The PDK used here is ASAP7 with modified .lib files: the timing, capacitance and power values were changed, while the .lef, .gds and wire RC files are unchanged. All results below are for the modified .lib, and differ from what the original PDK gives.

--- src/rtl/tmr_fault_monitor_if.sv ---
// tmr_fault_monitor_if
//   Event stream from the TMR fault monitor to its consumer.
//   master (monitor): drives evt_valid, evt_data, evt_overflow; samples evt_ready
//   slave (consumer): samples evt_valid, evt_data, evt_overflow; drives evt_ready
//   evt_data layout: {mask[2:0], multi_fault, voted_q[WIDTH-1:0]}
interface tmr_fault_monitor_if #(
  parameter int WIDTH = 4
);
  logic             evt_valid;
  logic             evt_ready;
  logic [WIDTH+3:0] evt_data;
  logic             evt_overflow;

  modport master (output evt_valid, output evt_data, output evt_overflow, input evt_ready);
  modport slave  (input evt_valid, input evt_data, input evt_overflow, output evt_ready);
endinterface

--- src/rtl/tmr_fault_monitor.sv ---
// tmr_fault_monitor
//   Passive observer of a triple-redundant counter stage. On each sampled
//   cycle it compares the three replicas with the voted value, keeps
//   saturating per-replica mismatch counts, classifies each replica
//   (OK / SUSPECT / STUCK) and logs mismatch events into a small FIFO.
//
//   Build option: define TMR_MON_EVENT_LOG_EN to build the event FIFO.
//   Without it the event outputs are tied to 0 and evt_ready is ignored.
//
//   Ports
//     clk, rst            clock, synchronous active-high reset
//     sample              qualifies q_1..q_3 / voted_q this cycle
//     q_1, q_2, q_3       replica outputs
//     voted_q             voter output
//     clr_stats           clears counters, replica states, stuck, overflow
//     err_cnt_1..3        saturating mismatch counts per replica
//     stuck               bit i-1 set while replica i is STUCK
//     multi_fault         all three replicas differed at the previous sample
//     evt                 event stream (master modport)
//
//   Replica state | meaning
//   --------------+-------------------------------------------------
//   ST_OK         | no mismatch on the most recent sample
//   ST_SUSPECT    | 1..PERSIST-1 consecutive mismatching samples
//   ST_STUCK      | PERSIST consecutive mismatches; held until clear
module tmr_fault_monitor #(
  parameter int WIDTH      = 4,
  parameter int CNT_WIDTH  = 8,
  parameter int PERSIST    = 3,
  parameter int FIFO_DEPTH = 4
) (
  input  logic                 clk,
  input  logic                 rst,
  input  logic                 sample,
  input  logic [WIDTH-1:0]     q_1,
  input  logic [WIDTH-1:0]     q_2,
  input  logic [WIDTH-1:0]     q_3,
  input  logic [WIDTH-1:0]     voted_q,
  input  logic                 clr_stats,
  output logic [CNT_WIDTH-1:0] err_cnt_1,
  output logic [CNT_WIDTH-1:0] err_cnt_2,
  output logic [CNT_WIDTH-1:0] err_cnt_3,
  output logic [2:0]           stuck,
  output logic                 multi_fault,
  tmr_fault_monitor_if.master  evt
);

  typedef enum logic [1:0] {
    ST_OK      = 2'd0,
    ST_SUSPECT = 2'd1,
    ST_STUCK   = 2'd2
  } rep_state_t;

  localparam logic [3:0]           PERSIST_4 = 4'(PERSIST);
  localparam logic [CNT_WIDTH-1:0] CNT_MAX   = '1;

  logic [2:0] mis;
  logic       mf_now;
  logic       take;

  assign mis[0] = (q_1 != voted_q);
  assign mis[1] = (q_2 != voted_q);
  assign mis[2] = (q_3 != voted_q);
  assign mf_now = (q_1 != q_2) && (q_1 != q_3) && (q_2 != q_3);
  // A sample coinciding with clr_stats is discarded entirely.
  assign take   = sample && !clr_stats;

  rep_state_t           state [3];
  // Down-counter of mismatches still needed before STUCK; STUCK on terminal count.
  logic [3:0]           left  [3];
  logic [CNT_WIDTH-1:0] cnt   [3];

  always_ff @(posedge clk) begin
    if (rst || clr_stats) begin
      for (int i = 0; i < 3; i++) begin
        state[i] <= ST_OK;
        left[i]  <= '0;
        cnt[i]   <= '0;
        stuck[i] <= 1'b0;
      end
    end else if (sample) begin
      for (int i = 0; i < 3; i++) begin
        if (mis[i] && (cnt[i] != CNT_MAX)) begin
          cnt[i] <= cnt[i] + 1'b1;
        end
        case (state[i])
          ST_OK: begin
            if (mis[i]) begin
              if (PERSIST_4 == 4'd1) begin
                state[i] <= ST_STUCK;
                stuck[i] <= 1'b1;
                left[i]  <= '0;
              end else begin
                state[i] <= ST_SUSPECT;
                left[i]  <= PERSIST_4 - 4'd1;
              end
            end
          end
          ST_SUSPECT: begin
            if (mis[i]) begin
              left[i] <= left[i] - 4'd1;
              if (left[i] == 4'd1) begin
                state[i] <= ST_STUCK;
                stuck[i] <= 1'b1;
              end
            end else begin
              state[i] <= ST_OK;
              left[i]  <= '0;
            end
          end
          default: ;
        endcase
      end
    end
  end

  always_ff @(posedge clk) begin
    if (rst) multi_fault <= 1'b0;
    else     multi_fault <= take && mf_now;
  end

  assign err_cnt_1 = cnt[0];
  assign err_cnt_2 = cnt[1];
  assign err_cnt_3 = cnt[2];

`ifdef TMR_MON_EVENT_LOG_EN
  localparam int AW = $clog2(FIFO_DEPTH);

  logic [WIDTH+3:0] mem [FIFO_DEPTH];
  logic [AW:0]      wr_ptr, rd_ptr, wr_ptr_nxt, rd_ptr_nxt;
  logic             full, push_req, pop, push;

  // Extra pointer bit separates full from empty when the indexes match.
  assign full       = (wr_ptr[AW] != rd_ptr[AW]) && (wr_ptr[AW-1:0] == rd_ptr[AW-1:0]);
  assign push_req   = take && (|mis);
  assign pop        = evt.evt_valid && evt.evt_ready;
  // A pop in the same cycle frees the slot, so a full FIFO can still accept.
  assign push       = push_req && (!full || pop);
  assign wr_ptr_nxt = wr_ptr + {{AW{1'b0}}, push};
  assign rd_ptr_nxt = rd_ptr + {{AW{1'b0}}, pop};

  always_ff @(posedge clk) begin
    if (rst) begin
      wr_ptr           <= '0;
      rd_ptr           <= '0;
      evt.evt_valid    <= 1'b0;
      evt.evt_overflow <= 1'b0;
    end else begin
      wr_ptr        <= wr_ptr_nxt;
      rd_ptr        <= rd_ptr_nxt;
      evt.evt_valid <= (wr_ptr_nxt != rd_ptr_nxt);
      if (clr_stats) begin
        evt.evt_overflow <= 1'b0;
      end else if (push_req && full && !pop) begin
        evt.evt_overflow <= 1'b1;
      end
    end
  end

  always_ff @(posedge clk) begin
    if (push) begin
      mem[wr_ptr[AW-1:0]] <= {mis[2], mis[1], mis[0], mf_now, voted_q};
    end
  end

  // Storage is not reset; gate the head so evt_data reads 0 while empty.
  assign evt.evt_data = evt.evt_valid ? mem[rd_ptr[AW-1:0]] : '0;
`else
  logic unused_evt_ready;
  assign unused_evt_ready = evt.evt_ready;
  assign evt.evt_valid    = 1'b0;
  assign evt.evt_data     = '0;
  assign evt.evt_overflow = 1'b0;
`endif

endmodule

--- src/flat_wrapper.sv ---
// flat-port wrapper written by rule: the top's interface ports become plain ports
module tmr_fault_monitor_flat 
#(
  parameter int WIDTH      = 4,
  parameter int CNT_WIDTH  = 8,
  parameter int PERSIST    = 3,
  parameter int FIFO_DEPTH = 4
)
  (clk, rst, sample, q_1, q_2, q_3, voted_q, clr_stats, err_cnt_1, err_cnt_2, err_cnt_3, stuck, multi_fault, evt_evt_valid, evt_evt_data, evt_evt_overflow, evt_evt_ready);
  tmr_fault_monitor_if #(.WIDTH(WIDTH)) evt_i ();
  input  logic clk;
  input  logic rst;
  input  logic sample;
  input  logic [WIDTH-1:0] q_1;
  input  logic [WIDTH-1:0] q_2;
  input  logic [WIDTH-1:0] q_3;
  input  logic [WIDTH-1:0] voted_q;
  input  logic clr_stats;
  output logic [CNT_WIDTH-1:0] err_cnt_1;
  output logic [CNT_WIDTH-1:0] err_cnt_2;
  output logic [CNT_WIDTH-1:0] err_cnt_3;
  output logic [2:0] stuck;
  output logic multi_fault;
  output wire logic [$bits(evt_i.evt_valid)-1:0] evt_evt_valid;
  output wire logic [$bits(evt_i.evt_data)-1:0] evt_evt_data;
  output wire logic [$bits(evt_i.evt_overflow)-1:0] evt_evt_overflow;
  input wire logic [$bits(evt_i.evt_ready)-1:0] evt_evt_ready;
  assign evt_evt_valid = evt_i.evt_valid;
  assign evt_evt_data = evt_i.evt_data;
  assign evt_evt_overflow = evt_i.evt_overflow;
  assign evt_i.evt_ready = evt_evt_ready;
  tmr_fault_monitor #(.WIDTH(WIDTH), .CNT_WIDTH(CNT_WIDTH), .PERSIST(PERSIST), .FIFO_DEPTH(FIFO_DEPTH)) u_core (.clk(clk), .rst(rst), .sample(sample), .q_1(q_1), .q_2(q_2), .q_3(q_3), .voted_q(voted_q), .clr_stats(clr_stats), .err_cnt_1(err_cnt_1), .err_cnt_2(err_cnt_2), .err_cnt_3(err_cnt_3), .stuck(stuck), .multi_fault(multi_fault), .evt(evt_i));
endmodule
--- config.mk ---
export PLATFORM = asap7
export DESIGN_NAME = tmr_fault_monitor_flat
export DESIGN_NICKNAME = d
export VERILOG_FILES = /design/src/rtl/tmr_fault_monitor_if.sv /design/src/rtl/tmr_fault_monitor.sv /design/src/flat_wrapper.sv
export SDC_FILE = /design/constraint.sdc
export NUM_CORES = 1
export LEC_CHECK = 0
export BC_NLDM_LIB_FILES = /design/modified/asap7sc7p5t_AO_RVT_FF_nldm_211120.lib /design/modified/asap7sc7p5t_INVBUF_RVT_FF_nldm_220122.lib /design/modified/asap7sc7p5t_OA_RVT_FF_nldm_211120.lib /design/modified/asap7sc7p5t_SIMPLE_RVT_FF_nldm_211120.lib /design/modified/asap7sc7p5t_SEQ_RVT_FF_nldm_220123.lib
export BUFFER_PORTS_ARGS = -buffer_cell BUFx3_ASAP7_75t_R
export CAP_MARGIN = 30
export CORE_MARGIN = 1.2
export CORE_UTILIZATION = 61
export CORNER = BC
export CTS_BUF_LIST = BUFx16f_ASAP7_75t_R
export DETAILED_ROUTE_END_ITERATION = 10
export GPL_ROUTABILITY_DRIVEN = 0
export HOLD_SLACK_MARGIN = 6.0
export PLACE_DENSITY = 0.85
export SYNTH_ARGS = -nofsm -noshare
export SYNTH_HDL_FRONTEND = slang
export SYNTH_SLANG_ARGS = --single-unit
--- constraint.sdc ---
# times in ps, capacitances in fF
create_clock -name clk -period 450 [get_ports clk]
set_clock_uncertainty 5 [all_clocks]
set_input_delay 67.5 -clock clk [delete_from_list [all_inputs] [get_ports clk]]
set_output_delay 67.5 -clock clk [all_outputs]
set_load 2 [all_outputs]
--- asap7_excerpts/config.mk ---
# Some lines of asap7/config.mk
# The design's config.mk overrides what is set with ?=.
export DONT_USE_CELLS          = *x1p*_ASAP7* *xp*_ASAP7*
export DONT_USE_CELLS          += SDF* ICG*
export PLACE_DENSITY ?= 0.60
export MIN_ROUTING_LAYER       ?= M2
export MIN_CLK_ROUTING_LAYER   ?= M4
export MAX_ROUTING_LAYER       ?= M7
--- asap7_excerpts/tech.lef ---
# Some lines of asap7/lef/asap7_tech_1x_201209.lef
LAYER M2
  TYPE ROUTING ;
  DIRECTION HORIZONTAL ;
  WIDTH 0.018 ;
  PITCH 0.045 0.036 ;
END M2
LAYER M3
  TYPE ROUTING ;
  DIRECTION VERTICAL ;
  PITCH 0.036 ;
  WIDTH 0.018 ;
END M3
LAYER M4
  TYPE ROUTING ;
  DIRECTION HORIZONTAL ;
  PITCH 0.048 ;
  WIDTH 0.024 ;
END M4
LAYER M5
  TYPE ROUTING ;
  DIRECTION VERTICAL ;
  PITCH 0.048 ;
  WIDTH 0.024 ;
END M5
LAYER M6
  TYPE ROUTING ;
  DIRECTION HORIZONTAL ;
  PITCH 0.064 ;
  WIDTH 0.032 ;
END M6
LAYER M7
  TYPE ROUTING ;
  DIRECTION VERTICAL ;
  PITCH 0.064 ;
  WIDTH 0.032 ;
  TYPE ROUTING ;
  DIRECTION VERTICAL ;
END M7
# Some lines of asap7/lef/asap7sc7p5t_28_R_1x_220121a.lef
SITE asap7sc7p5t
  CLASS CORE ;
  SIZE 0.054 BY 0.270 ;
END asap7sc7p5t
--- asap7_excerpts/setRC.tcl ---
# Some lines of asap7/setRC.tcl
# kohm/um and fF/um, for estimates until the routed wires are extracted.
set_layer_rc -layer M2 -resistance 4.62311E-02 -capacitance 1.84542E-01
set_layer_rc -layer M3 -resistance 3.63251E-02 -capacitance 1.53955E-01
set_layer_rc -layer M4 -resistance 2.03083E-02 -capacitance 1.89434E-01
set_layer_rc -layer M5 -resistance 1.93005E-02 -capacitance 1.71593E-01
set_layer_rc -layer M6 -resistance 1.18619E-02 -capacitance 1.76146E-01
set_layer_rc -layer M7 -resistance 1.25311E-02 -capacitance 1.47030E-01
set_wire_rc -signal -resistance 3.23151E-02 -capacitance 1.73323E-01
set_wire_rc -clock -resistance 5.13971E-02 -capacitance 1.44549E-01
--- asap7_excerpts/modified/cells.lib ---
/* modified .lib (not the original values) */
/* An excerpt, not the whole library; the values are the modified ones that the flow read. Cells:
   for some kinds of gate, the type with the most total area after synthesis of the first run. It
   also covers part of the worst setup path after synthesis of the first run. Delay tables are given
   for some arcs of that path, cut to the rows and columns near its slews and loads. Of an arc's
   conditions, only those that set its delay on the path are kept. The other tables are samples, cut
   to their first index points. Units and nominal conditions, the same in each file, are given once.
   Everything else is left out. */
/* /design/modified/asap7sc7p5t_AO_RVT_FF_nldm_211120.lib (modified) */
library (asap7sc7p5t_AO_RVT_FF_nldm_211120) {
  delay_model : table_lookup;
  capacitive_load_unit (1,ff);
  leakage_power_unit : "1pW";
  time_unit : "1ps";
  voltage_unit : "1V";
  nom_voltage : 0.77;
  lu_table_template (delay_template_7x7_x1) {
    variable_1 : input_net_transition;
    variable_2 : total_output_net_capacitance;
  }
  cell (AO21x2_ASAP7_75t_R) {
    area : 0.10206;
    pin (Y) {
      direction : output;
      function : "(A1 * A2) + (B)";
      timing () {
        related_pin : "B";
        timing_sense : positive_unate;
        timing_type : combinational;
        when : "(!A1 * !A2)";
        cell_rise (delay_template_7x7_x1) {
          index_1 ("10, 20");
          index_2 ("1.44, 2.88");
          values ( \
            "13.5911, 15.8261", \
            "16.3223, 18.5456" \
          );
        }
      }
    }
    pin (A1) {
      direction : input;
      capacitance : 0.78074;
      rise_capacitance : 0.78074;
      fall_capacitance : 0.772263;
    }
    pin (A2) {
      direction : input;
      capacitance : 0.800803;
      rise_capacitance : 0.800707;
      fall_capacitance : 0.800803;
    }
    pin (B) {
      direction : input;
      capacitance : 0.801122;
      rise_capacitance : 0.792056;
      fall_capacitance : 0.801122;
    }
  }
  cell (AOI211x1_ASAP7_75t_R) {
    area : 0.17496;
    leakage_power () {
      value : 62.2533;
    }
    pin (Y) {
      direction : output;
      function : "(!A1 * !B * !C) + (!A2 * !B * !C)";
    }
    pin (A1) {
      direction : input;
      capacitance : 1.15387;
      rise_capacitance : 1.14295;
      fall_capacitance : 1.15387;
    }
    pin (A2) {
      direction : input;
      capacitance : 1.25622;
      rise_capacitance : 1.2363;
      fall_capacitance : 1.25622;
    }
    pin (B) {
      direction : input;
      capacitance : 1.22859;
      rise_capacitance : 1.20804;
      fall_capacitance : 1.22859;
    }
    pin (C) {
      direction : input;
      capacitance : 1.3352;
      rise_capacitance : 1.3352;
      fall_capacitance : 1.33312;
    }
  }
}
/* /design/modified/asap7sc7p5t_INVBUF_RVT_FF_nldm_220122.lib (modified) */
library (asap7sc7p5t_INVBUF_RVT_FF_nldm_211120) {
  lu_table_template (delay_template_7x7_x1) {
    variable_1 : input_net_transition;
    variable_2 : total_output_net_capacitance;
  }
  power_lut_template (power_template_7x7_x1) {
    variable_1 : input_transition_time;
    variable_2 : total_output_net_capacitance;
  }
  cell (BUFx2_ASAP7_75t_R) {
    area : 0.0729;
    leakage_power () {
      value : 89.588;
    }
    pin (Y) {
      direction : output;
      function : "A";
    }
    pin (A) {
      direction : input;
      capacitance : 0.536649;
      rise_capacitance : 0.536649;
      fall_capacitance : 0.536337;
    }
  }
  cell (BUFx6f_ASAP7_75t_R) {
    area : 0.1458;
    pin (Y) {
      direction : output;
      function : "A";
      timing () {
        related_pin : "A";
        timing_sense : positive_unate;
        timing_type : combinational;
        cell_rise (delay_template_7x7_x1) {
          index_1 ("5, 10");
          index_2 ("5.76, 11.52");
          values ( \
            "10.3026, 12.6526", \
            "11.5562, 13.8858" \
          );
        }
      }
    }
    pin (A) {
      direction : input;
      capacitance : 1.23984;
      rise_capacitance : 1.23984;
      fall_capacitance : 1.23655;
    }
  }
  cell (INVx1_ASAP7_75t_R) {
    area : 0.04374;
    leakage_power () {
      value : 35.5517;
    }
    pin (Y) {
      direction : output;
      function : "!A";
      timing () {
        related_pin : "A";
        timing_sense : negative_unate;
        timing_type : combinational;
        cell_rise (delay_template_7x7_x1) {
          index_1 ("5, 10, 20");
          index_2 ("0.72, 1.44, 2.88");
          values ( \
            "5.3025, 7.31871, 11.2668", \
            "6.81146, 9.03558, 12.9658", \
            "8.94693, 11.9012, 16.5565" \
          );
        }
      }
      internal_power () {
        related_pin : "A";
        rise_power (power_template_7x7_x1) {
          index_1 ("5, 10");
          index_2 ("0.72, 1.44, 2.88");
          values ( \
            "0.21856, 0.225096, 0.23046", \
            "0.210435, 0.214369, 0.218351" \
          );
        }
      }
    }
    pin (A) {
      direction : input;
      capacitance : 0.670042;
      rise_capacitance : 0.670004;
      fall_capacitance : 0.670042;
    }
  }
}
/* /design/modified/asap7sc7p5t_OA_RVT_FF_nldm_211120.lib (modified) */
library (asap7sc7p5t_OA_RVT_FF_nldm_211120) {
  lu_table_template (delay_template_7x7_x1) {
    variable_1 : input_net_transition;
    variable_2 : total_output_net_capacitance;
  }
  cell (OAI21x1_ASAP7_75t_R) {
    area : 0.11664;
    leakage_power () {
      value : 115.384;
    }
    pin (Y) {
      direction : output;
      function : "(!A1 * !A2) + (!B)";
      timing () {
        related_pin : "A1";
        timing_sense : negative_unate;
        timing_type : combinational;
        cell_rise (delay_template_7x7_x1) {
          index_1 ("5, 10, 20");
          index_2 ("0.72, 1.44");
          values ( \
            "7.39538, 9.25384", \
            "8.85563, 10.6849", \
            "11.2926, 13.5553" \
          );
        }
      }
    }
    pin (A1) {
      direction : input;
      capacitance : 1.26399;
      rise_capacitance : 1.26399;
      fall_capacitance : 1.24942;
    }
    pin (A2) {
      direction : input;
      capacitance : 1.1005;
      rise_capacitance : 1.09916;
      fall_capacitance : 1.1005;
    }
    pin (B) {
      direction : input;
      capacitance : 1.40647;
      rise_capacitance : 1.40584;
      fall_capacitance : 1.40647;
    }
  }
}
/* /design/modified/asap7sc7p5t_SIMPLE_RVT_FF_nldm_211120.lib (modified) */
library (asap7sc7p5t_SIMPLE_RVT_FF_nldm_250407) {
  lu_table_template (delay_template_7x7) {
    variable_1 : input_net_transition;
    variable_2 : total_output_net_capacitance;
  }
  power_lut_template (power_template_7x7) {
    variable_1 : input_transition_time;
    variable_2 : total_output_net_capacitance;
  }
  cell (AND3x1_ASAP7_75t_R) {
    area : 0.08748;
    cell_leakage_power : 81.8925;
    leakage_power () {
      value : 81.8925;
    }
    pin (Y) {
      direction : output;
      function : "(A * B * C)";
    }
    pin (A) {
      direction : input;
      capacitance : 0.829719;
      rise_capacitance : 0.828576;
      fall_capacitance : 0.829719;
    }
    pin (B) {
      direction : input;
      capacitance : 0.777808;
      rise_capacitance : 0.777808;
      fall_capacitance : 0.763621;
    }
    pin (C) {
      direction : input;
      capacitance : 0.81968;
      rise_capacitance : 0.81968;
      fall_capacitance : 0.804517;
    }
  }
  cell (AND3x4_ASAP7_75t_R) {
    area : 0.20412;
    pin (Y) {
      direction : output;
      function : "(A * B * C)";
      timing () {
        related_pin : "B";
        timing_sense : positive_unate;
        timing_type : combinational;
        cell_rise (delay_template_7x7) {
          index_1 ("5, 10, 20");
          index_2 ("2.88, 5.76, 11.52");
          values ( \
            "21.6858, 24.8455, 30.0838", \
            "22.9092, 26.0663, 31.3058", \
            "25.1535, 28.3012, 33.5428" \
          );
        }
      }
    }
    pin (A) {
      direction : input;
      capacitance : 1.37828;
      rise_capacitance : 1.3757;
      fall_capacitance : 1.37828;
    }
    pin (B) {
      direction : input;
      capacitance : 1.3217;
      rise_capacitance : 1.3217;
      fall_capacitance : 1.28071;
    }
    pin (C) {
      direction : input;
      capacitance : 1.36676;
      rise_capacitance : 1.36676;
      fall_capacitance : 1.32436;
    }
  }
  cell (AND5x2_ASAP7_75t_R) {
    area : 0.2916;
    pin (Y) {
      direction : output;
      function : "(A * B * C * D * E)";
      timing () {
        related_pin : "E";
        timing_sense : positive_unate;
        timing_type : combinational;
        cell_rise (delay_template_7x7) {
          index_1 ("10, 20");
          index_2 ("5.76, 11.52");
          values ( \
            "39.2878, 49.0143", \
            "40.6066, 50.3328" \
          );
        }
      }
    }
    pin (A) {
      direction : input;
      capacitance : 1.38002;
      rise_capacitance : 1.37577;
      fall_capacitance : 1.38002;
    }
    pin (B) {
      direction : input;
      capacitance : 1.31902;
      rise_capacitance : 1.31902;
      fall_capacitance : 1.27964;
    }
    pin (C) {
      direction : input;
      capacitance : 1.3594;
      rise_capacitance : 1.3594;
      fall_capacitance : 1.31967;
    }
    pin (D) {
      direction : input;
      capacitance : 1.3171;
      rise_capacitance : 1.3171;
      fall_capacitance : 1.27286;
    }
    pin (E) {
      direction : input;
      capacitance : 1.30222;
      rise_capacitance : 1.30222;
      fall_capacitance : 1.25792;
    }
  }
  cell (NAND2x1_ASAP7_75t_R) {
    area : 0.08748;
    cell_leakage_power : 102.232;
    leakage_power () {
      value : 102.232;
    }
    pin (Y) {
      direction : output;
      function : "(!A) + (!B)";
      timing () {
        related_pin : "A";
        timing_sense : negative_unate;
        timing_type : combinational;
        cell_rise (delay_template_7x7) {
          index_1 ("5, 10");
          index_2 ("0.72, 1.44, 2.88");
          values ( \
            "8.06514, 10.1475, 14.1953", \
            "9.76974, 11.8645, 15.9399" \
          );
        }
      }
    }
    pin (A) {
      direction : input;
      capacitance : 1.41346;
      rise_capacitance : 1.41346;
      fall_capacitance : 1.36936;
    }
    pin (B) {
      direction : input;
      capacitance : 1.41552;
      rise_capacitance : 1.41341;
      fall_capacitance : 1.41552;
    }
  }
  cell (NOR2x1_ASAP7_75t_R) {
    area : 0.08748;
    cell_leakage_power : 73.8554;
    leakage_power () {
      value : 73.8554;
    }
    pin (Y) {
      direction : output;
      function : "(!A * !B)";
      timing () {
        related_pin : "A";
        timing_sense : negative_unate;
        timing_type : combinational;
        cell_rise (delay_template_7x7) {
          index_1 ("5, 10, 20");
          index_2 ("0.72, 1.44, 2.88");
          values ( \
            "5.28561, 6.75721, 9.63547", \
            "6.23502, 7.75359, 10.6463", \
            "7.45817, 9.26872, 12.4829" \
          );
        }
      }
    }
    pin (A) {
      direction : input;
      capacitance : 0.947813;
      rise_capacitance : 0.915893;
      fall_capacitance : 0.947813;
    }
    pin (B) {
      direction : input;
      capacitance : 0.960645;
      rise_capacitance : 0.960645;
      fall_capacitance : 0.95894;
    }
  }
  cell (OR4x1_ASAP7_75t_R) {
    area : 0.10206;
    cell_leakage_power : 61.4611;
    leakage_power () {
      value : 61.4611;
    }
    pin (Y) {
      direction : output;
      function : "(A) + (B) + (C) + (D)";
      timing () {
        related_pin : "A";
        timing_sense : positive_unate;
        timing_type : combinational;
        cell_rise (delay_template_7x7) {
          index_1 ("5, 10");
          index_2 ("0.72, 1.44");
          values ( \
            "7.65252, 9.23256", \
            "8.74593, 10.3279" \
          );
        }
      }
    }
    pin (A) {
      direction : input;
      capacitance : 0.676638;
      rise_capacitance : 0.676638;
      fall_capacitance : 0.675041;
    }
    pin (B) {
      direction : input;
      capacitance : 0.632054;
      rise_capacitance : 0.620208;
      fall_capacitance : 0.632054;
    }
    pin (C) {
      direction : input;
      capacitance : 0.630704;
      rise_capacitance : 0.617656;
      fall_capacitance : 0.630704;
    }
    pin (D) {
      direction : input;
      capacitance : 0.649356;
      rise_capacitance : 0.63517;
      fall_capacitance : 0.649356;
    }
  }
  cell (TIELOx1_ASAP7_75t_R) {
    area : 0.04374;
    cell_leakage_power : 2.36906;
    leakage_power () {
      value : 2.36906;
    }
    pin (L) {
      direction : output;
      function : "0";
    }
  }
  cell (XOR2x2_ASAP7_75t_R) {
    area : 0.16038;
    cell_leakage_power : 238.157;
    leakage_power () {
      value : 238.157;
    }
    pin (Y) {
      direction : output;
      function : "(A * !B) + (!A * B)";
      timing () {
        related_pin : "B";
        timing_sense : non_unate;
        timing_type : combinational;
        cell_rise (delay_template_7x7) {
          index_1 ("5, 10, 20");
          index_2 ("1.44, 2.88, 5.76");
          values ( \
            "25.6568, 28.4845, 33.3233", \
            "27.4235, 30.2592, 35.0859", \
            "30.6205, 33.4538, 38.2829" \
          );
        }
      }
      internal_power () {
        related_pin : "B";
        rise_power (power_template_7x7) {
          index_1 ("5, 10");
          index_2 ("1.44, 2.88, 5.76");
          values ( \
            "1.60149, 1.61822, 1.64582", \
            "1.58633, 1.60644, 1.62827" \
          );
        }
      }
    }
    pin (A) {
      direction : input;
      capacitance : 0.866369;
      rise_capacitance : 0.799286;
      fall_capacitance : 0.866369;
    }
    pin (B) {
      direction : input;
      capacitance : 0.941114;
      rise_capacitance : 0.941114;
      fall_capacitance : 0.935424;
    }
  }
}
/* /design/modified/asap7sc7p5t_SEQ_RVT_FF_nldm_220123.lib (modified) */
library (asap7sc7p5t_SEQ_RVT_FF_nldm_220123) {
  lu_table_template (delay_template_7x7) {
    variable_1 : input_net_transition;
    variable_2 : total_output_net_capacitance;
  }
  power_lut_template (passive_power_template_7x1) {
    variable_1 : input_transition_time;
  }
  cell (DFFHQNx1_ASAP7_75t_R) {
    area : 0.2916;
    leakage_power () {
      value : 244.131;
    }
    pin (QN) {
      direction : output;
      function : "IQN";
      timing () {
        related_pin : "CLK";
        timing_sense : non_unate;
        timing_type : rising_edge;
        cell_rise (delay_template_7x7) {
          index_1 ("5, 10");
          index_2 ("0.72, 1.44");
          values ( \
            "24.6411, 27.0729", \
            "25.7893, 28.1921" \
          );
        }
      }
    }
    pin (CLK) {
      direction : input;
      capacitance : 0.469809;
      rise_capacitance : 0.465704;
      fall_capacitance : 0.469809;
      internal_power () {
        when : "(!D * !QN)";
        fall_power (passive_power_template_7x1) {
          index_1 ("5, 10, 20");
          values ( \
            "0.875926, 0.868855, 0.862562" \
          );
        }
      }
    }
    pin (D) {
      direction : input;
      capacitance : 0.559215;
      rise_capacitance : 0.559215;
      fall_capacitance : 0.55733;
    }
    ff (IQN,IQNN) {
      clocked_on : "CLK";
      next_state : "!D";
    }
  }
}
Results with the modified .lib:
# == Word-level counts from Yosys, hierarchy flattened ==
# Memory sizes are Yosys's and may differ from the RTL's.
# Cells that the tools add are included.
# classes
add_sub_neg,6
n_eq_ne,15
mux,95
bitwise_logic,21
n_reduce_logical,15
# ops
op,count
2-to-1 mux 1 bit,74
2-to-1 mux 4 bit,9
"adder 8 x 1 -> 8 bit, second input constant",3
2-to-1 mux 8 bit,3
!= test 4 bit,6
"!= test 8 bit, second input constant",3
OR 1 bit,21
2-to-1 mux 2 bit,9
"equality test 4 x 1 -> 1 bit, second input constant",3
AND reduction 4 bit,3
"subtractor 4 x 1 -> 4 bit, second input constant",3
logical AND 1 bit,7
"equality test 2 x 1 -> 1 bit, second input constant",3
logical NOT 2 bit,3
logical NOT 1 bit,1
logical OR 1 bit,1
# word_totals
reg_bits,4
ram_bits,42
in_bits,21
out_inout_bits,38
word_cells,159
mem_count,3
# memory_table
name,depth,word_bits,rd,rd_clocked_by_memory_dff,wr,line_no,rtl
u_core.cnt,3,8,3,0,3,tmr_fault_monitor.sv:71,logic [CNT_WIDTH-1:0] cnt [3];
u_core.left,3,4,3,0,3,tmr_fault_monitor.sv:70,logic [3:0] left [3];
u_core.state,3,2,3,0,3,tmr_fault_monitor.sv:68,rep_state_t state [3];

# == Depth between registers and ports, before layout ==
# Gate-level depths: netlist of the first run.
# An unclocked memory read counts as a cell.
# logic_depth
ltp_word,10
ltp_mapped,6
ltp_nobuf,5

# == Worst setup path after synthesis of the first run ==
# OpenSTA, ideal clock, no wires.
# synth_path
kind,input to register
from,input q_3[3]
to,memory u_core.state[2][1] (netlist bit)
setup_time_ps,11.0
arrival_ps,187.1
required_ps,434.0
path_slack_ps,246.9
stages,6
path_buffers,1
cell_sequence,XOR2x2 -> OR4x1 -> BUFx6f -> AND3x4 -> AND5x2 -> AO21x2
# synth_rtl
item,line_no,rtl
from (decl),flat_wrapper.sv:16,input logic [WIDTH-1:0] q_3;
to (decl),tmr_fault_monitor.sv:68,

# == Use of the excerpt's cells after synthesis of the first run ==
# synth_cells_by_type
cell_type,count,total_area_um2
DFFHQNx1,46,13.414
XOR2x2,21,3.368
INVx1,51,2.231
OAI21x1,13,1.516
AOI211x1,8,1.400
AND3x1,15,1.312
OR4x1,12,1.225
BUFx2,16,1.166
NAND2x1,9,0.787
NOR2x1,7,0.612
AND5x2,1,0.292
BUFx6f,2,0.292
AND3x4,1,0.204
AO21x2,2,0.204
TIELOx1,1,0.044
types not in the excerpt (25),116,13.545
total,321,41.611

# == Worst setup path after synthesis of the first run, arc by arc ==
# OpenSTA, ideal clock, no wires.
# synth_path_start
kind,input to register
port_arrival_ps,67.5
# synth_arcs
cell_type,pins,edge_in_out,in_slew_ps,fanout,output_load_fF,cell_delay_ps
XOR2x2,B->Y,fall->rise,0.0,1,0.68,22.4
OR4x1,A->Y,rise->rise,7.4,1,1.24,9.3
BUFx6f,A->Y,rise->rise,7.7,10,9.62,12.5
AND3x4,B->Y,rise->rise,10.4,7,5.44,25.8
AND5x2,E->Y,rise->rise,15.5,3,2.92,35.2
AO21x2,B->Y,rise->rise,17.8,1,0.56,14.4
# synth_capture
arrival_ps,187.1
required_ps,434.0
path_slack_ps,246.9

Results with the modified .lib:
==> impl_results.md, run 1 <==
- Yosys warning total: 1
- Vias in the first global route: between 2k and 3k
- Pwr/cell area: 10100 nW/um^2
- Post_cts resized: 0
- Final Hold Vio Count: 0
- Relative slew slack: between 60 and 70%
- Hold Path Stages: 1
- R2R Path End: u_core.left[0][2]
- Routed wire length: slightly above 700 um
- Critical Path AT: 268 ps
- CTS tree: built
- Internal power: 381 uW
- Register bit count reported by yosys: 46
- Io pins: 59
- Unrepaired setup endpoints after global routing: false
- GRT Overall Usage: under 10%
- Clk pwr share: 40.6%
- Fmax: between 3000 and 4000 MHz
- Core area: about 66 sq um
- Leading area contributor after synthesis: DFFHQNx1
- First-pass GRT wire length: 1.19 mm
- Fraction of layout cells with a size suffix above 1: 37.7%
- Top cell type's share of synthesized area: 32.2%
- Post-Syn Instances: 321
- Mapped Area: between 40 and 50 sq um
- Die span in y: roughly 11 um
- CP max-delay cell: AND4x1
- Post-Place Worst Slack: 174 ps
- H-tree depth: 2
- Worst hold path type: reg -> reg
- R2r setup slk: 264 ps
- Status: complete, no violations
- Inserted Diodes: 0
- Post-synth cell types: 40
- R2r worst-path depth: 5
- Part of the power in registers: 43.0%
- Multi-input logic area: 24.1 sq um
- Area delta synth->final: 15.1%
- Port-buffer cells: 47
- Reg2reg start: u_core.state[0][0]
- Num CTS Buffers: 5
- DR WL M3: ~360 um
- Sequential Area: 13.4 sq um
- Worst Path Max Fanout: 37
- Post-CTS setup repair buffer count: 0
- Leading post-synthesis cells by cell area: DFFHQNx1 (32%), XOR2x2 (8.1%), INVx1 (5.4%), XNOR2x2 (5.0%), OAI21x1 (3.6%)
- Commonest non-fill, non-tap cell in the layout: INVx1
- CTS clk-pin slew, worst paths: 8 ps
- Endpoints failing setup: 0
- Die Area: ~110 sq um
- Comb pwr share: 16.4%
- Worst Hold Launch: u_core.cnt[0][15]
- Peak supply drop: 4150 uV
- Row count: 30
- Crit end category: flip-flop
- Pin count of the biggest net entering global routing: 38
- CP cell instances: BUFx3 -> NOR2x2 -> AND4x1 -> AOI211x1 -> AO21x1 -> AO32x1
- Vias/cell: 6.73
- Leakage: 42.4 nW
- Setup TNS: 0 ps
- # fillers: 339
- Setup CP Type: in -> reg
- Vias after detailed routing: between 2k and 3k
- Clock Tree Buf Depth: 2
- Final Max Tran Viols: 0
- Hold Buf Count CTS: 0
- Clock sinks: 46
- Avg Cell Area, Syn: between 0.1 and 0.15 sq um
- Max Cap Viol: 0
- Fin crit period: 254 ps
- CP max stage delay: 62 ps
- Critical Path Source: clr_stats
- Critical Path Start Type: primary input
- Register area share after synthesis: 32.2%
- Worst skew pair latency: about 25 ps
- DRC Markers: 0
- Worst-Margin Slew: roughly 100 ps
- Most frequent cells in the layout: INVx1 (51), BUFx3 (47), DFFHQNx1 (46)
- Grt ovf: 0
- DRT M2 WL: 269 um
- Root Buffer Master: BUFx16f
- Drt pass-1 iters: 4
- Net Sw Frac: 20.9%
- CP Data Required Time: 464 ps
- Initial DRC count: 79
- Wirelength per Cell: around 1.7 um
- Net Switching: around 100 uW
- Final worst slack: 196 ps
- M4 WL: 52 um
- Final HPWL DP: about 540 um
- Initial Util: 62.6%
- Hold Crit Endpoint: u_core.cnt[0][15]
- Tcrit/Tclk final: 56.4%
- Final net count: 383
- Routed Antenna Nets: 0
- DIE WIDTH: 10.7 um
## logic make-up after synthesis
group	after synthesis	synth area share, %
compound gates	72	20.6
xor+xnor	38	14.8
buf+inv	73	9.71
flops	46	32.2
other cells	1	0.105
simple gates	91	22.6
## synthesized netlist by cell type
master	instances
AND2x2	13
AND3x1	15
AND3x4	1
AND4x1	4
AND4x2	6
AND5x1	3
AND5x2	1
AO21x1	14
AO21x2	2
AO221x2	1
AO22x1	2
AO32x1	7
AOI211x1	8
AOI21x1	6
AOI221x1	1
AOI22x1	1
BUFx2	16
BUFx3	4
BUFx6f	2
DFFHQNx1	46
INVx1	51
NAND2x1	9
NAND3x1	1
NOR2x1	7
NOR2x2	1
NOR3x1	2
NOR3x2	1
OA211x2	5
OA21x2	11
OA31x2	1
OAI21x1	13
OR2x2	5
OR3x1	5
OR4x1	12
OR5x1	5
TIELOx1	1
XNOR2x1	1
XNOR2x2	13
XOR2x1	3
XOR2x2	21
## stage by stage
step                      std cells  cell area (sq um)  power, mW  utilization, %  hold slack, ps
after floorplan                 330               42.0      0.278               -            24.7
after global placement          415               46.1      0.288            69.3            26.1
after detailed placement        415               46.1      0.289            69.3            26.8
after CTS                       423               47.9      0.483            72.0            27.0
after global routing            423               47.9      0.489            72.0            28.2
final                           423               47.9      0.482            72.0            26.6
## metal layers
layer	up-vias	part of all wire, %	global-route usage [%]
M2	1518	38	17.1
M1	1157	-	-
M4	38	7.3	2.58
M5	0	4.9	2.53
M3	133	50	16.1
M6	0	0	0
M7	-	0	0
## power groups by stage
stage / clock network, mW / registers [mW] / logic, mW
after floorplan: 0 / 0.210 / 0.0685
after global placement: 0 / 0.210 / 0.0777
after detailed placement: 0 / 0.210 / 0.0788
after CTS: 0.197 / 0.207 / 0.0791
after global routing: 0.200 / 0.207 / 0.0819
final: 0.196 / 0.207 / 0.0791
## critical path: cells and delay by family
kind	cells	cell delay (ps)
AO/OA/AOI/OAI	3	83
buffers and inverters	1	9
AND/OR/NAND/NOR	2	92
## sequential cells by signal (all words and copies together), names as in the netlist
signal and cells:
u_core.multi_fault 1, u_core.stuck 3, u_core.state 6, u_core.cnt 24, u_core.left 12
## how the worst max path moves through the flow
stage	endpoint	slack, ps	cells past startpoint
detailed placement	u_core.left[0][2]	174	6
finish	u_core.left[0][2]	196	6
floorplan	u_core.state[2][1]	247	6
global route	u_core.left[0][2]	192	6
CTS	u_core.left[0][2]	201	6
global placement	u_core.left[0][2]	176	6
## cell type report
class                           count  area share [%]
Clock buffer                        5            3.35
Clock inverter                      3           0.487
Inverter                           51            4.66
Multi-Input combinational cell    201            50.4
Sequential cell                    46            28.0
Tap cell                           60            3.65
Tie cell                           10           0.913
Timing Repair Buffer               47            8.58
No activity file was read; power rests on OpenSTA's default activity.
==> run 2: changes to the inputs <==
CORE_UTILIZATION = 57   (was 61)
PLACE_DENSITY = 0.8   (was 0.85)
clock period = 240 ps   (was 450 ps; I/O delays follow)
Results with the modified .lib:
==> impl_results.md, run 2 (same netlist as run 1, synthesis figures left out) <==
- Final HPWL DP: 548 um (+1.8%)
- Fin crit period: between 150 and 200 ps
- First-pass GRT wire length: 1.20 mm (+1.0%)
- Max Cap Viol: 0 (unchanged)
- Vias/cell: 6.71 (-0.33%)
- Worst Path Max Fanout: 10 (-73%)
- # fillers: 395 (+17%)
- Area delta synth->final: 15.9%
- H-tree depth: 2 (unchanged)
- Largest Register: u_core.cnt
- Io pins: 59 (unchanged)
- DIE WIDTH: 10.9 um (+2.7%)
- Part of the power in registers: 42.8% (-0.2 points)
- CTS tree: built
- Net Switching: 190 uW (+89%)
- Num CTS Buffers: 5 (unchanged)
- Worst skew pair latency: 25 ps (about the same)
- Hold Buf Count CTS: 0 (unchanged)
- Final Hold Vio Count: 0 (unchanged)
- Worst-Margin Slew: 59.7 ps (-43.1 ps)
- Final net count: 386 (+0.78%)
- Endpoints failing setup: 0 (unchanged)
- Clk pwr share: 40.8% (+0.2 points)
- CP max-delay cell: OR4x1
- Area post-placement: 46.4 sq um (+0.70%)
- Buf/Inv on CP: 1 (unchanged)
- Relative slew slack: 81.3% (+13 points)
- Status: complete, no violations
- Pwr/cell area: 18800 nW/um^2 (+87%)
- Critical Path Start Type: primary input
- DRC Markers: 0 (unchanged)
- Post_cts resized: 0 (unchanged)
- Routed wire length: 711 um (-0.84%)
- CP Data Required Time: 255 ps (-209 ps)
- Routed Antenna Nets: 0 (unchanged)
- CP max stage delay: 41 ps (-21 ps)
- Post-CTS setup repair buffer count: 0 (unchanged)
- Inserted Diodes: 0 (unchanged)
- Grt ovf: 0 (unchanged)
- Peak supply drop: 6220 uV (+50%)
- Worst hold path type: reg -> reg
- CTS clk-pin slew, worst paths: 8 ps (about the same)
- Largest registers: u_core.cnt x24, u_core.left x12, u_core.state x6
- Net Sw Frac: 20.9% (+0.072 points)
- WP depth: 6 (unchanged)
- Initial Util: 58.6% (-3.9 points)
- Core area: 71.0 sq um (+6.7%)
- Unrepaired setup endpoints after global routing: false
- Clock Tree Buf Depth: 2 (unchanged)
- Fraction of layout cells with a size suffix above 1: 38.3% (+0.51 points)
- Port-buffer cells: 47 (unchanged)
- Final Max Tran Viols: 0 (unchanged)
- Clock sinks: 46 (unchanged)
- Max reg flops: 24 (unchanged)
- Vias in the first global route: 2725 (-3.4%)
- Wirelength per Cell: 1.66 um (-2.0%)
- Final Cell Area: 48.2 sq um (+0.67%)
- Tcrit/Tclk final: around three quarters
- Pin count of the biggest net entering global routing: 20 (-47%)
- Crit-path leading delay family: simple AND/OR/NAND/NOR gates
- Setup CP Type: in -> reg
- Most frequent cells in the layout: INVx1 (51), BUFx3 (50), DFFHQNx1 (46)
- Initial DRC count: 85 (+7.6%)
- Die Area: 120 sq um (+5.4%)
- CP cell instances: BUFx3 -> XOR2x1 -> OR4x1 -> AND3x4 -> AND5x2 -> AO21x2
- Hold Path Stages: 1 (unchanged)
- Internal power: 715 uW (+88%)
- Commonest non-fill, non-tap cell in the layout: INVx1
- Setup TNS: 0 ps (unchanged)
- Critical Path AT: 197 ps (-71 ps)
- GRT Overall Usage: 7.36% (-0.54 points)
- R2r worst-path depth: 5 (unchanged)
- Vias after detailed routing: 2870 (+0.84%)
- Root Buffer Master: BUFx16f
- Fmax: 5490 MHz
- Crit end category: flip-flop
- Die span in y: 10.9 um (+2.7%)
- Row count: 31 (+3.3%)
- Comb pwr share: 16.4% (about the same)
- Leakage: 42.6 nW (+0.58%)
- Drt pass-1 iters: 4 (unchanged)
==> run 2: cell type report <==
cell class,instances,area [sq um],area share (%)
Tap cell,62,1.81,3.75
Sequential cell,46,13.4,27.8
Multi-Input combinational cell,201,24.1,50.0
Clock inverter,3,0.233,0.484
Clock buffer,5,1.60,3.33
Tie cell,10,0.437,0.907
Inverter,51,2.23,4.63
Timing Repair Buffer,50,4.37,9.07
==> run 2: power groups by stage <==
stage | clock network (mW) | logic (mW) | registers (mW)
2_1_floorplan | 0 | 0.128 | 0.393
6_report | 0.369 | 0.149 | 0.387
4_1_cts | 0.372 | 0.149 | 0.388
5_1_grt | 0.380 | 0.154 | 0.387
3_5_place_dp | 0 | 0.149 | 0.395
3_3_place_gp | 0 | 0.147 | 0.395
==> run 2: path summary, 6_finish.rpt <==
check / start / to / slack [ps]
min: u_core.cnt[0][15] / u_core.cnt[0][15] / 28
min reg2reg: u_core.cnt[0][15] / u_core.cnt[0][15] / 28
max: voted_q[1] / u_core.stuck[2] / 58
max reg2reg: u_core.state[0][0] / u_core.left[0][2] / 73
==> run 2: stage by stage <==
step | utilization [%] | worst slack [ps] | total power, mW | instances | hold slack, ps
detailed placement | 65.4 | 32.4 | 0.543 | 420 | 27.5
CTS | 67.9 | 58.8 | 0.908 | 428 | 27.8
finish | 67.9 | 58.0 | 0.905 | 428 | 27.9
global placement | 65.4 | 32.7 | 0.542 | 420 | 26.7
global route | 67.9 | 54.1 | 0.922 | 428 | 29.4
floorplan | - | 68.4 | 0.522 | 330 | 24.7
==> run 2: per-layer routing <==
layer	global-route usage [%]	wire, um
M7	0	0
M6	0	0
M5	2.84	41
M4	2.28	53
M3	14.1	335
M2	16.6	280
==> run 2: worst register-to-register path: stages (launching register included) <==
cell	delay, ps
DFFHQNx1	27
INVx1	11
AND4x1	43
AOI211x1	31
AO21x1	25
AO32x1	22
